[src/rtl/down_count_timer_if.sv]
// down_count_timer_if: control/status bundle for the down-counting timer; overrun exists only with DOWN_COUNT_TIMER_OVERRUN_EN.
interface down_count_timer_if #(parameter int WIDTH = 3);
  logic enable, start, auto_reload, ack;
  logic [WIDTH-1:0] load_val, out;
  logic busy, tc, done;
`ifdef DOWN_COUNT_TIMER_OVERRUN_EN
  logic overrun;
  modport master(output enable, start, load_val, auto_reload, ack, input out, busy, tc, done, overrun);
  modport slave(input enable, start, load_val, auto_reload, ack, output out, busy, tc, done, overrun);
`else
  modport master(output enable, start, load_val, auto_reload, ack, input out, busy, tc, done);
  modport slave(input enable, start, load_val, auto_reload, ack, output out, busy, tc, done);
`endif
endinterface

[src/rtl/down_count_timer.sv]
// down_count_timer: loadable falling-edge down counter with tc pulse, sticky done or auto-reload.
// Optional DOWN_COUNT_TIMER_OVERRUN_EN adds an overrun flag for unacknowledged terminal counts.
module down_count_timer #(parameter int WIDTH = 3) (
  input logic clk,
  input logic reset,
  down_count_timer_if.slave bus
);
  typedef enum logic [1:0] {IDLE, RUN, DONE} state_t;
  state_t state;
  logic [WIDTH-1:0] rld;
  logic load, tc_set;
  assign load = bus.start && state != DONE;
  assign tc_set = load ? bus.load_val == '0 : state == RUN && bus.enable && bus.out == WIDTH'(1);
  assign bus.busy = state == RUN;
  assign bus.done = state == DONE;
  // A zero count while in RUN can only mean an auto-reload is due on this edge.
  always_ff @(negedge clk or negedge reset)
    if (!reset) begin
      state <= IDLE;
      bus.out <= '0;
      rld <= '0;
      bus.tc <= 1'b0;
    end else begin
      bus.tc <= tc_set;
      if (load) begin
        bus.out <= bus.load_val;
        rld <= bus.load_val;
        state <= bus.load_val == '0 ? DONE : RUN;
      end else if (state == RUN && bus.out == '0)
        bus.out <= rld;
      else if (state == RUN && bus.enable) begin
        bus.out <= bus.out - 1'b1;
        if (bus.out == WIDTH'(1) && !bus.auto_reload) state <= DONE;
      end else if (state == DONE && bus.ack)
        state <= IDLE;
    end
`ifdef DOWN_COUNT_TIMER_OVERRUN_EN
  logic pending;
  always_ff @(negedge clk or negedge reset)
    if (!reset) begin
      pending <= 1'b0;
      bus.overrun <= 1'b0;
    end else if (tc_set) begin
      pending <= 1'b1;
      if (pending && !bus.ack) bus.overrun <= 1'b1;
    end else if (bus.ack) begin
      pending <= 1'b0;
      bus.overrun <= 1'b0;
    end
`endif
endmodule

[src/flat_wrapper.sv]
// flat-port wrapper written by rule: the top's interface ports become plain ports
module down_count_timer_flat 
#(parameter int WIDTH = 3)
  (clk, reset, bus_enable, bus_start, bus_load_val, bus_auto_reload, bus_ack, bus_out, bus_busy, bus_tc, bus_done);
  down_count_timer_if #(.WIDTH(WIDTH)) bus_i ();
  input logic clk;
  input logic reset;
  input wire logic [$bits(bus_i.enable)-1:0] bus_enable;
  input wire logic [$bits(bus_i.start)-1:0] bus_start;
  input wire logic [$bits(bus_i.load_val)-1:0] bus_load_val;
  input wire logic [$bits(bus_i.auto_reload)-1:0] bus_auto_reload;
  input wire logic [$bits(bus_i.ack)-1:0] bus_ack;
  output wire logic [$bits(bus_i.out)-1:0] bus_out;
  output wire logic [$bits(bus_i.busy)-1:0] bus_busy;
  output wire logic [$bits(bus_i.tc)-1:0] bus_tc;
  output wire logic [$bits(bus_i.done)-1:0] bus_done;
  assign bus_i.enable = bus_enable;
  assign bus_i.start = bus_start;
  assign bus_i.load_val = bus_load_val;
  assign bus_i.auto_reload = bus_auto_reload;
  assign bus_i.ack = bus_ack;
  assign bus_out = bus_i.out;
  assign bus_busy = bus_i.busy;
  assign bus_tc = bus_i.tc;
  assign bus_done = bus_i.done;
  down_count_timer #(.WIDTH(WIDTH)) u_core (.clk(clk), .reset(reset), .bus(bus_i));
endmodule
[config.mk]
export PLATFORM = asap7
export DESIGN_NAME = down_count_timer_flat
export DESIGN_NICKNAME = d
export VERILOG_FILES = /design/src/rtl/down_count_timer_if.sv /design/src/rtl/down_count_timer.sv /design/src/flat_wrapper.sv
export SDC_FILE = /design/constraint.sdc
export NUM_CORES = 1
export LEC_CHECK = 0
export ABC_CLOCK_PERIOD_IN_PS = 210
export BUFFER_PORTS_ARGS = -buffer_cell BUFx2_ASAP7_75t_R
export CORE_UTILIZATION = 30
export CORNER = BC
export CTS_CLUSTER_SIZE = 8
export DETAILED_ROUTE_END_ITERATION = 6
export HOLD_SLACK_MARGIN = 6.0
export PLACE_DENSITY_LB_ADDON = 0.25
export REMOVE_ABC_BUFFERS = 1
export SLEW_MARGIN = 20
export SYNTH_ARGS = -nofsm -noshare
export SYNTH_HDL_FRONTEND = slang
export SYNTH_SLANG_ARGS = --single-unit
[constraint.sdc]
# times in ps, capacitances in fF
create_clock -name clk -period 210 [get_ports clk]
set_input_delay 0 -clock clk [delete_from_list [all_inputs] [get_ports clk]]
set_output_delay 0 -clock clk [all_outputs]
set_load 0.5 [all_outputs]
==> impl_metrics.py, run 1 <==
metrics = {
    "logic_synthesis": {
        "ys_ff_latch": 9,
        "synth_area_um2": 9.05,
        "synth_cell_types": 25,
        "syn_area_per_cell_um2": 0.129,
        "synthCells": 70,
        "async_flop_share": 1.00,
        "ys_seq_area_frac": 0.377,
        "ys_warn_count": 1,
        "yosys_most_used_dff": "DFFASRHQNx1",
    },
    "global_routing": {
        "m3_usage": 0.0814,
        "grt_pass1_vias": 848,
        "grt_max_degree": 10,
        "use_m4": 0.0203,
        "use_m2": 0.0846,
        "busiest_layer": "M2",
        "grt_use_total": 0.0436,
        "grt_overflow": 0,
        "grt_first_pass_wirelength_um": 322,
    },
    "die": {
        "die_area_um2": 56.1,
        "ios": 15,
        "die_width_um": 7.49,
        "start_util": 0.307,
        "core_area_um2": 29.5,
        "die_h_um": 7.49,
        "rows": 20,
    },
    "setup_path": {
        "critPathKind": "reg2out",
        "startpoint_type": "register",
        "cp_data_arrival_time_ps": 236,
        "required_ps": 210,
        "reg2regPathDepth": 7,
        "cp_slowest_cell": "DFFASRHQNx1",
        "r2r_end": "u_core.state[1]",
        "r2r_setup_slack_ps": 24,
        "cp_max_fo": 5,
        "endpoint_kind": "primary output",
        "path_buf_inv": 4,
        "critPathMaxStageDelay_ps": 41,
        "r2r_start": "u_core.state[1]",
        "cp_top_family": "flip-flops",
        "cp_cell_sequence": "BUFx6f > INVx8 > NAND2x2 > INVx2 > BUFx3",
    },
    "hold_path": {
        "whs_endpoint": "u_core.rld[2]",
        "worstHoldStart": "u_core.rld[2]",
        "hold_path_class": "reg2reg",
        "hold_depth": 1,
    },
    "place": {
        "port_buffers": 14,
        "dp_hpwl_um": 147,
        "placed_cell_area_um2": 12.4,
        "gp_congestion": 0.476,
    },
    "power_and_ir_drop": {
        "max-vdd-ir-drop_v": 0.0106,
        "finalPower_mw": 0.451,
        "power_density_mw_per_mm2": 32500,
        "p_leak_nw": 7.20,
    },
    "status": {
        "outcome": "finished, violations left",
        "violations": "negative setup slack",
    },
    "cells_and_area": {
        "area_growth_syn_to_layout_pct": 53.6,
        "finalNetCount": 131,
        "diodes": 0,
        "multi_input_area_um2": 4.84,
        "final_area_um2": 13.9,
        "regArea_um2": 3.41,
        "fillers": 172,
        "drive_gt1_frac": 0.463,
    },
    "route": {
        "first_pass_iters": 2,
        "wl_m4_um": 16,
        "wl_m2_um": 70,
        "viasPerCell": 4.95,
        "vias": 797,
        "wl_per_cell_um": 1.14,
        "drc": 0,
        "wl_m3_um": 86,
        "routed_wl_um": 184,
        "drtIter0Drc": 16,
        "ant_nets": 0,
    },
    "timing": {
        "finalSetupViolCount": 5,
        "worst_pin_slew_ps": 49.2,
        "slew_viol_final": 0,
        "holdWs_ps": 38.9,
        "grt_setup_unrepaired": "true",
        "hold_violations": 0,
        "worst_clock_skew_ps": 3.22,
        "finalWorstSetupSlack_ps": -26.5,
        "slew_headroom": 0.846,
    },
    "clock_network": {
        "cts_buffers": 3,
        "cts_max_level": 1,
        "clock_tree.buffer_depth": 2,
        "cts_sinks": 9,
        "ctsHoldBuffers": 0,
        "cts_tree": "built",
        "insertion_delay_ps": 37,
        "root_buffer": "BUFx2",
        "clk_pin_slew_ps": 8,
    },
    "run": {
        "drv_cap": 0,
    },
}
-- cell families after synthesis --
family | share of synthesized area
other | 0.00483
AO/OA/AOI/OAI | 0.216
buffers and inverters | 0.0966
AND/OR/NAND/NOR | 0.306
flip-flops | 0.377
-- registers in the layout, summed over array words and instances, names as in the netlist --
signal,cells
u_core.bus.out,3
u_core.rld,3
u_core.state,2
u_core.bus.tc,1
-- cell type report --
type                            count  share of cell area
Tie cell                            9              0.0283
Inverter                           11              0.0451
Multi-Input combinational cell     46               0.348
Timing Repair Buffer               33               0.202
Sequential cell                     9               0.245
Clock buffer                        3              0.0157
Clock inverter                     10              0.0314
Tap cell                           40              0.0839
-- worst max-delay path by stage --
stage	startpoint	to	cells after the start
2_1_floorplan	bus_start	u_core.bus.out[1]	5
3_3_place_gp	bus_start	u_core.bus.out[1]	6
3_5_place_dp	bus_start	u_core.bus.out[0]	6
4_1_cts	u_core.state[1]	bus_busy	4
5_1_grt	u_core.state[0]	bus_busy	5
6_report	u_core.state[0]	bus_busy	5
-- metrics by stage --
stage,std cells,utilization,setup slack [ps],setup TNS [ps]
detailed placement,141,0.420,-23.8,-140
finish,161,0.472,-26.5,-47.4
floorplan,76,-,-12.3,-36.3
global placement,141,0.420,-22.9,-129
CTS,159,0.466,-26.9,-49.3
global route,161,0.472,-30.5,-69.8
-- cell usage in the layout (no fill, tap or decap), drive strengths merged, types with 2 or more instances in the layout --
cell type	synthesis	final
AO21	6	6
AND4	4	4
OA21	5	5
NAND2	5	5
INV	12	21
OR3	4	4
NOR2	8	8
BUF	2	36
OR4	2	2
AND2	4	4
TIEHI	1	9
DFFASRHQN	9	9
-- Yosys cell counts, types with 2 or more instances --
cell         instances  area share
OR3x1                3       0.029
DFFASRHQNx1          9        0.38
NOR2x1               8       0.077
AO21x1               6       0.058
OR4x1                2       0.023
AND4x1               3       0.034
NAND2x1              5       0.048
OA21x2               5       0.056
AND2x2               4       0.039
INVx1               10       0.048
-- power by group --
group          total, mW  internal (mW)  leakage, nW  switching, mW
logic              0.276          0.153         5.85          0.123
registers          0.104         0.0897         1.05         0.0142
clock network     0.0717         0.0296        0.294         0.0421
total              0.451          0.272         7.20          0.179
-- per-layer routing --
metal,vias up,share of wire
M1,327,-
M5,0,0.060
M7,-,0
M2,415,0.38
M4,13,0.087
M3,42,0.47
M6,0,0
-- what timing repair did --
action,CTS,global route
setup buffers,6,2
pin swaps,1,1
resized for setup,9,0
setup endpoints to repair,5,5
(Power assumes the default switching activity.)
==> run 2: changes to the inputs <==
--- a/config.mk
+++ b/config.mk
@@ -7,12 +7,13 @@
 export LEC_CHECK = 0
 export ABC_CLOCK_PERIOD_IN_PS = 210
 export BUFFER_PORTS_ARGS = -buffer_cell BUFx2_ASAP7_75t_R
+export CAP_MARGIN = 20
 export CORE_UTILIZATION = 30
 export CORNER = BC
 export CTS_CLUSTER_SIZE = 8
 export DETAILED_ROUTE_END_ITERATION = 6
 export HOLD_SLACK_MARGIN = 6.0
-export PLACE_DENSITY_LB_ADDON = 0.25
+export PLACE_DENSITY = 0.56
 export REMOVE_ABC_BUFFERS = 1
 export SLEW_MARGIN = 20
 export SYNTH_ARGS = -nofsm -noshare
==> impl_metrics.py, run 2 (synthesis gave the netlist of run 1 again) <==
metrics = {
    "cells_and_area": {
        "finalNetCount": 141,
        "final_common_cell": "BUFx3",
        "diodes": 0,
        "area_growth_syn_to_layout_pct": 63.3,
        "mostFrequentLayoutCells": "33 x BUFx3, 17 x INVx1, 12 x BUFx2, 9 x DFFASRHQNx1, 9 x TIEHIx1",
        "reg_top3": "u_core.bus.out x3, u_core.rld x3, u_core.state x2",
        "drive_gt1_frac": 0.504,
    },
    "hold_path": {
        "hold_path_class": "reg2reg",
        "worstHoldStart": "u_core.rld[2]",
        "whs_endpoint": "u_core.rld[2]",
        "hold_depth": 1,
    },
    "timing": {
        "finalWorstSetupSlack_ps": -26.4,
        "grt_setup_unrepaired": "true",
        "hold_violations": 0,
        "worst_clock_skew_ps": 2.92,
        "slew_viol_final": 0,
        "holdWs_ps": 42.1,
        "slew_headroom": 0.869,
        "finalSetupViolCount": 3,
        "worst_pin_slew_ps": 42.0,
    },
    "setup_path": {
        "critPathMaxStageDelay_ps": 55,
        "critPathKind": "reg2out",
        "cp_max_fo": 3,
        "cp_slowest_cell": "DFFASRHQNx1",
        "cp_cell_sequence": "INVx2 > AND2x4 > BUFx3",
        "startpoint_type": "register",
        "r2r_setup_slack_ps": 14,
        "reg2regPathDepth": 12,
        "required_ps": 210,
        "r2r_end": "u_core.bus.out[2]",
        "endpoint_kind": "primary output",
        "cp_data_arrival_time_ps": 236,
        "r2r_start": "u_core.state[0]",
    },
    "power_and_ir_drop": {
        "seq_power_share": 0.213,
        "power_density_mw_per_mm2": 34000,
        "p_comb_frac": 0.646,
        "max-vdd-ir-drop_v": 0.0114,
        "switching_share": 0.381,
        "power.internal_mw": 0.311,
        "p_leak_nw": 7.83,
        "clock_power_share": 0.141,
        "p_switching_mw": 0.192,
    },
    "die": {
        "ios": 15,
        "start_util": 0.307,
        "rows": 20,
        "die_width_um": 7.49,
        "core_area_um2": 29.5,
        "die_h_um": 7.49,
        "die_area_um2": 56.1,
    },
    "clock_network": {
        "root_buffer": "BUFx2",
        "cts_buffers": 3,
        "cts_max_level": 1,
        "clock_tree.buffer_depth": 2,
        "insertion_delay_ps": 37,
        "ctsHoldBuffers": 0,
        "cts_tree": "built",
        "clk_pin_slew_ps": 7,
        "cts_sinks": 9,
    },
    "run": {
        "drv_cap": 0,
    },
    "route": {
        "vias": 831,
        "drc": 0,
        "viasPerCell": 4.86,
        "drtIter0Drc": 9,
        "wl_per_cell_um": 1.21,
        "first_pass_iters": 2,
        "ant_nets": 0,
        "routed_wl_um": 207,
    },
    "global_routing": {
        "grt_use_total": 0.0478,
        "grt_overflow": 0,
        "grt_max_degree": 10,
        "grt_first_pass_wirelength_um": 344,
        "grt_pass1_vias": 875,
    },
    "place": {
        "place_ws_ps": -22.7,
        "port_buffers": 14,
        "gp_congestion": 0.478,
        "dp_hpwl_um": 151,
    },
    "status": {
        "violations": "negative setup slack",
        "outcome": "finished, violations left",
    },
}
run 2: critical path: cells and delay by family, from the launching register on:
family        cells  cell delay, ps
flops             1              55
simple gates      1              15
buf+inv           2              24
run 2: area by class of cell:
cell class / instances / area (µm²)
well taps: 40 / 1.17
multi-input cells: 46 / 4.84
clock buffers: 3 / 0.219
inverters: 11 / 0.627
clock inverters: 10 / 0.437
flip-flops and latches: 9 / 3.41
fillers: 184 / 14.7
repair buffers: 43 / 3.69
tie cells: 9 / 0.394
run 2: worst max-delay path by stage:
stage / from / endpoint / slack [ps] / depth (start not counted)
global route: u_core.state[1] / bus_done / -32 / 3
global placement: bus_start / u_core.state[1] / -19 / 6
finish: u_core.state[1] / bus_done / -26 / 3
detailed placement: bus_start / u_core.state[1] / -23 / 6
floorplan: bus_start / u_core.bus.out[1] / -12 / 5
CTS: u_core.state[1] / bus_done / -25 / 3
run 2: repair_timing:
| item | in CTS | in global routing |
|---|---|---|
| setup endpoints to repair | 5 | 6 |
| pin swaps | 3 | 1 |
| gates cloned | 0 | 0 |
| gates resized for setup | 7 | 2 |
| setup buffers | 14 | 6 |
run 2: layer usage:
layer / global-route usage / vias up / wire length (µm)
M7: 0 / - / 0
M6: 0 / 0 / 0
M5: 0.0341 / 0 / 12
M4: 0.0167 / 11 / 16
M3: 0.0919 / 40 / 99
M2: 0.0931 / 433 / 79
M1: - / 347 / -
run 2: power by group through the flow:
stage	logic, mW	clock network (mW)	registers [mW]
final	0.325	0.0708	0.107
after global placement	0.230	0.0142	0.106
after global routing	0.337	0.0774	0.108
after detailed placement	0.230	0.0142	0.106
after floorplan	0.131	0.0142	0.126
after CTS	0.311	0.0709	0.107
run 2: through the flow:
step | total power, mW | utilization | setup TNS (ps) | instance area, µm² | instances
5_1_grt | 0.523 | 0.502 | -73.2 | 14.8 | 171
3_3_place_gp | 0.350 | 0.426 | -116 | 12.6 | 143
3_5_place_dp | 0.350 | 0.426 | -123 | 12.6 | 143
2_1_floorplan | 0.270 | - | -36.3 | 9.17 | 76
6_report | 0.503 | 0.502 | -52.7 | 14.8 | 171
4_1_cts | 0.489 | 0.495 | -69.1 | 14.6 | 169
==> run 3: changes to the inputs <==
--- a/config.mk
+++ b/config.mk
@@ -13,7 +13,7 @@
 export CTS_CLUSTER_SIZE = 8
 export DETAILED_ROUTE_END_ITERATION = 6
 export HOLD_SLACK_MARGIN = 6.0
-export PLACE_DENSITY = 0.56
+export PLACE_DENSITY = 0.58
 export REMOVE_ABC_BUFFERS = 1
 export SLEW_MARGIN = 20
 export SYNTH_ARGS = -nofsm -noshare
==> impl_metrics.py, run 3 (synthesis gave the netlist of run 1 again) <==
metrics = {
    "setup_path": {
        "r2r_setup_slack_ps": 16,
        "crit_start": "u_core.state[0]",
        "cp_max_fo": 5,
        "required_ps": 210,
        "cp_data_arrival_time_ps": 235,
        "endpoint_kind": "primary output",
        "startpoint_type": "register",
        "r2r_end": "u_core.bus.out[0]",
        "r2r_start": "u_core.state[1]",
        "critPathKind": "reg2out",
        "reg2regPathDepth": 7,
    },
    "cells_and_area": {
        "utilization": 0.489,
        "final_common_cell": "BUFx3",
        "diodes": 0,
        "final_area_um2": 14.4,
        "layout.cells.non_filler": 166,
        "mostFrequentLayoutCells": "27 x BUFx3, 17 x INVx1, 12 x BUFx2, 9 x DFFASRHQNx1, 9 x TIEHIx1",
        "finalNetCount": 136,
        "drive_gt1_frac": 0.484,
        "area_growth_syn_to_layout_pct": 59.1,
        "reg_top3": "u_core.bus.out x3, u_core.rld x3, u_core.state x2",
    },
    "global_routing": {
        "grt_first_pass_wirelength_um": 314,
        "grt_use_total": 0.0446,
        "grt_pass1_vias": 775,
        "grt_max_degree": 10,
        "grt_overflow": 0,
    },
    "route": {
        "routed_wl_um": 187,
        "wl_m3_um": 82,
        "wl_m4_um": 20,
        "first_pass_iters": 3,
        "wl_m2_um": 71,
        "drtIter0Drc": 12,
        "vias": 776,
        "wl_per_cell_um": 1.13,
        "ant_nets": 0,
        "viasPerCell": 4.67,
        "drc": 0,
    },
    "clock_network": {
        "clock_tree.buffer_depth": 2,
        "cts_buffers": 3,
        "ctsHoldBuffers": 0,
        "clk_pin_slew_ps": 8,
        "cts_sinks": 9,
        "root_buffer": "BUFx2",
        "cts_tree": "built",
        "insertion_delay_ps": 38,
        "cts_max_level": 1,
    },
    "run": {
        "drv_cap": 0,
    },
    "hold_path": {
        "whs_endpoint": "u_core.rld[2]",
        "hold_depth": 1,
        "worstHoldStart": "u_core.rld[2]",
        "hold_path_class": "reg2reg",
    },
    "die": {
        "core_area_um2": 29.5,
        "die_width_um": 7.49,
        "die_area_um2": 56.1,
        "ios": 15,
        "rows": 20,
        "start_util": 0.307,
        "die_h_um": 7.49,
    },
    "place": {
        "gp_congestion": 0.473,
        "placed_cell_area_um2": 12.6,
        "dp.cells": 144,
        "dp_hpwl_um": 147,
        "port_buffers": 14,
        "place_ws_ps": -23.2,
    },
    "timing": {
        "worst_clock_skew_ps": 3.41,
        "worst_pin_slew_ps": 48.7,
        "holdWs_ps": 41.8,
        "slew_headroom": 0.848,
        "finalWorstSetupSlack_ps": -25.0,
        "slew_viol_final": 0,
        "grt_setup_unrepaired": "true",
        "hold_violations": 0,
        "tns_ps": -50.5,
        "finalSetupViolCount": 3,
    },
    "power_and_ir_drop": {
        "power_density_mw_per_mm2": 32500,
        "finalPower_mw": 0.468,
        "p_leak_nw": 7.59,
        "max-vdd-ir-drop_v": 0.0117,
    },
    "status": {
        "violations": "negative setup slack",
        "outcome": "finished, violations left",
    },
}
[run 3: worst max-delay path by stage]
stage | endpoint | slack (ps) | depth (start not counted)
2_1_floorplan | u_core.bus.out[1] | -12 | 5
3_3_place_gp | u_core.bus.out[1] | -22 | 6
3_5_place_dp | u_core.state[1] | -23 | 7
4_1_cts | bus_busy | -26 | 5
5_1_grt | bus_busy | -31 | 5
6_report | bus_busy | -25 | 5
[run 3: layout make-up]
type                            count  area, µm²
Clock buffer                        3      0.219
Clock inverter                     10      0.437
Fill cell                         179       15.0
Inverter                           11      0.627
Multi-Input combinational cell     46       4.84
Sequential cell                     9       3.41
Tap cell                           40       1.17
Tie cell                            9      0.394
Timing Repair Buffer               38       3.31
[run 3: worst max-delay path, stage by stage, from the launching register on]
cell and delay (ps):
DFFASRHQNx1 41, BUFx6f 18, INVx8 5, NAND2x2 9, INVx2 7, BUFx3 12
[run 3: per-layer routing]
| metal | global-route usage | share of wire | up-vias |
|---|---|---|---|
| M7 | 0 | 0 | - |
| M6 | 0 | 0 | 0 |
| M5 | 0.0356 | 0.070 | 0 |
| M4 | 0.0254 | 0.11 | 15 |
| M3 | 0.0765 | 0.44 | 34 |
| M2 | 0.0860 | 0.38 | 390 |
| M1 | - | - | 337 |
[run 3: what timing repair did]
item | in CTS | in global routing
endpoints found under the setup margin | 5 | 5
pin swaps | 1 | 0
setup buffers | 4 | 6
gates resized for setup | 8 | 2
[run 3: where the power goes]
group,internal [mW],switching (mW),total (mW)
registers,0.0898,0.0170,0.107
clock network,0.0296,0.0414,0.0710
logic,0.167,0.123,0.290
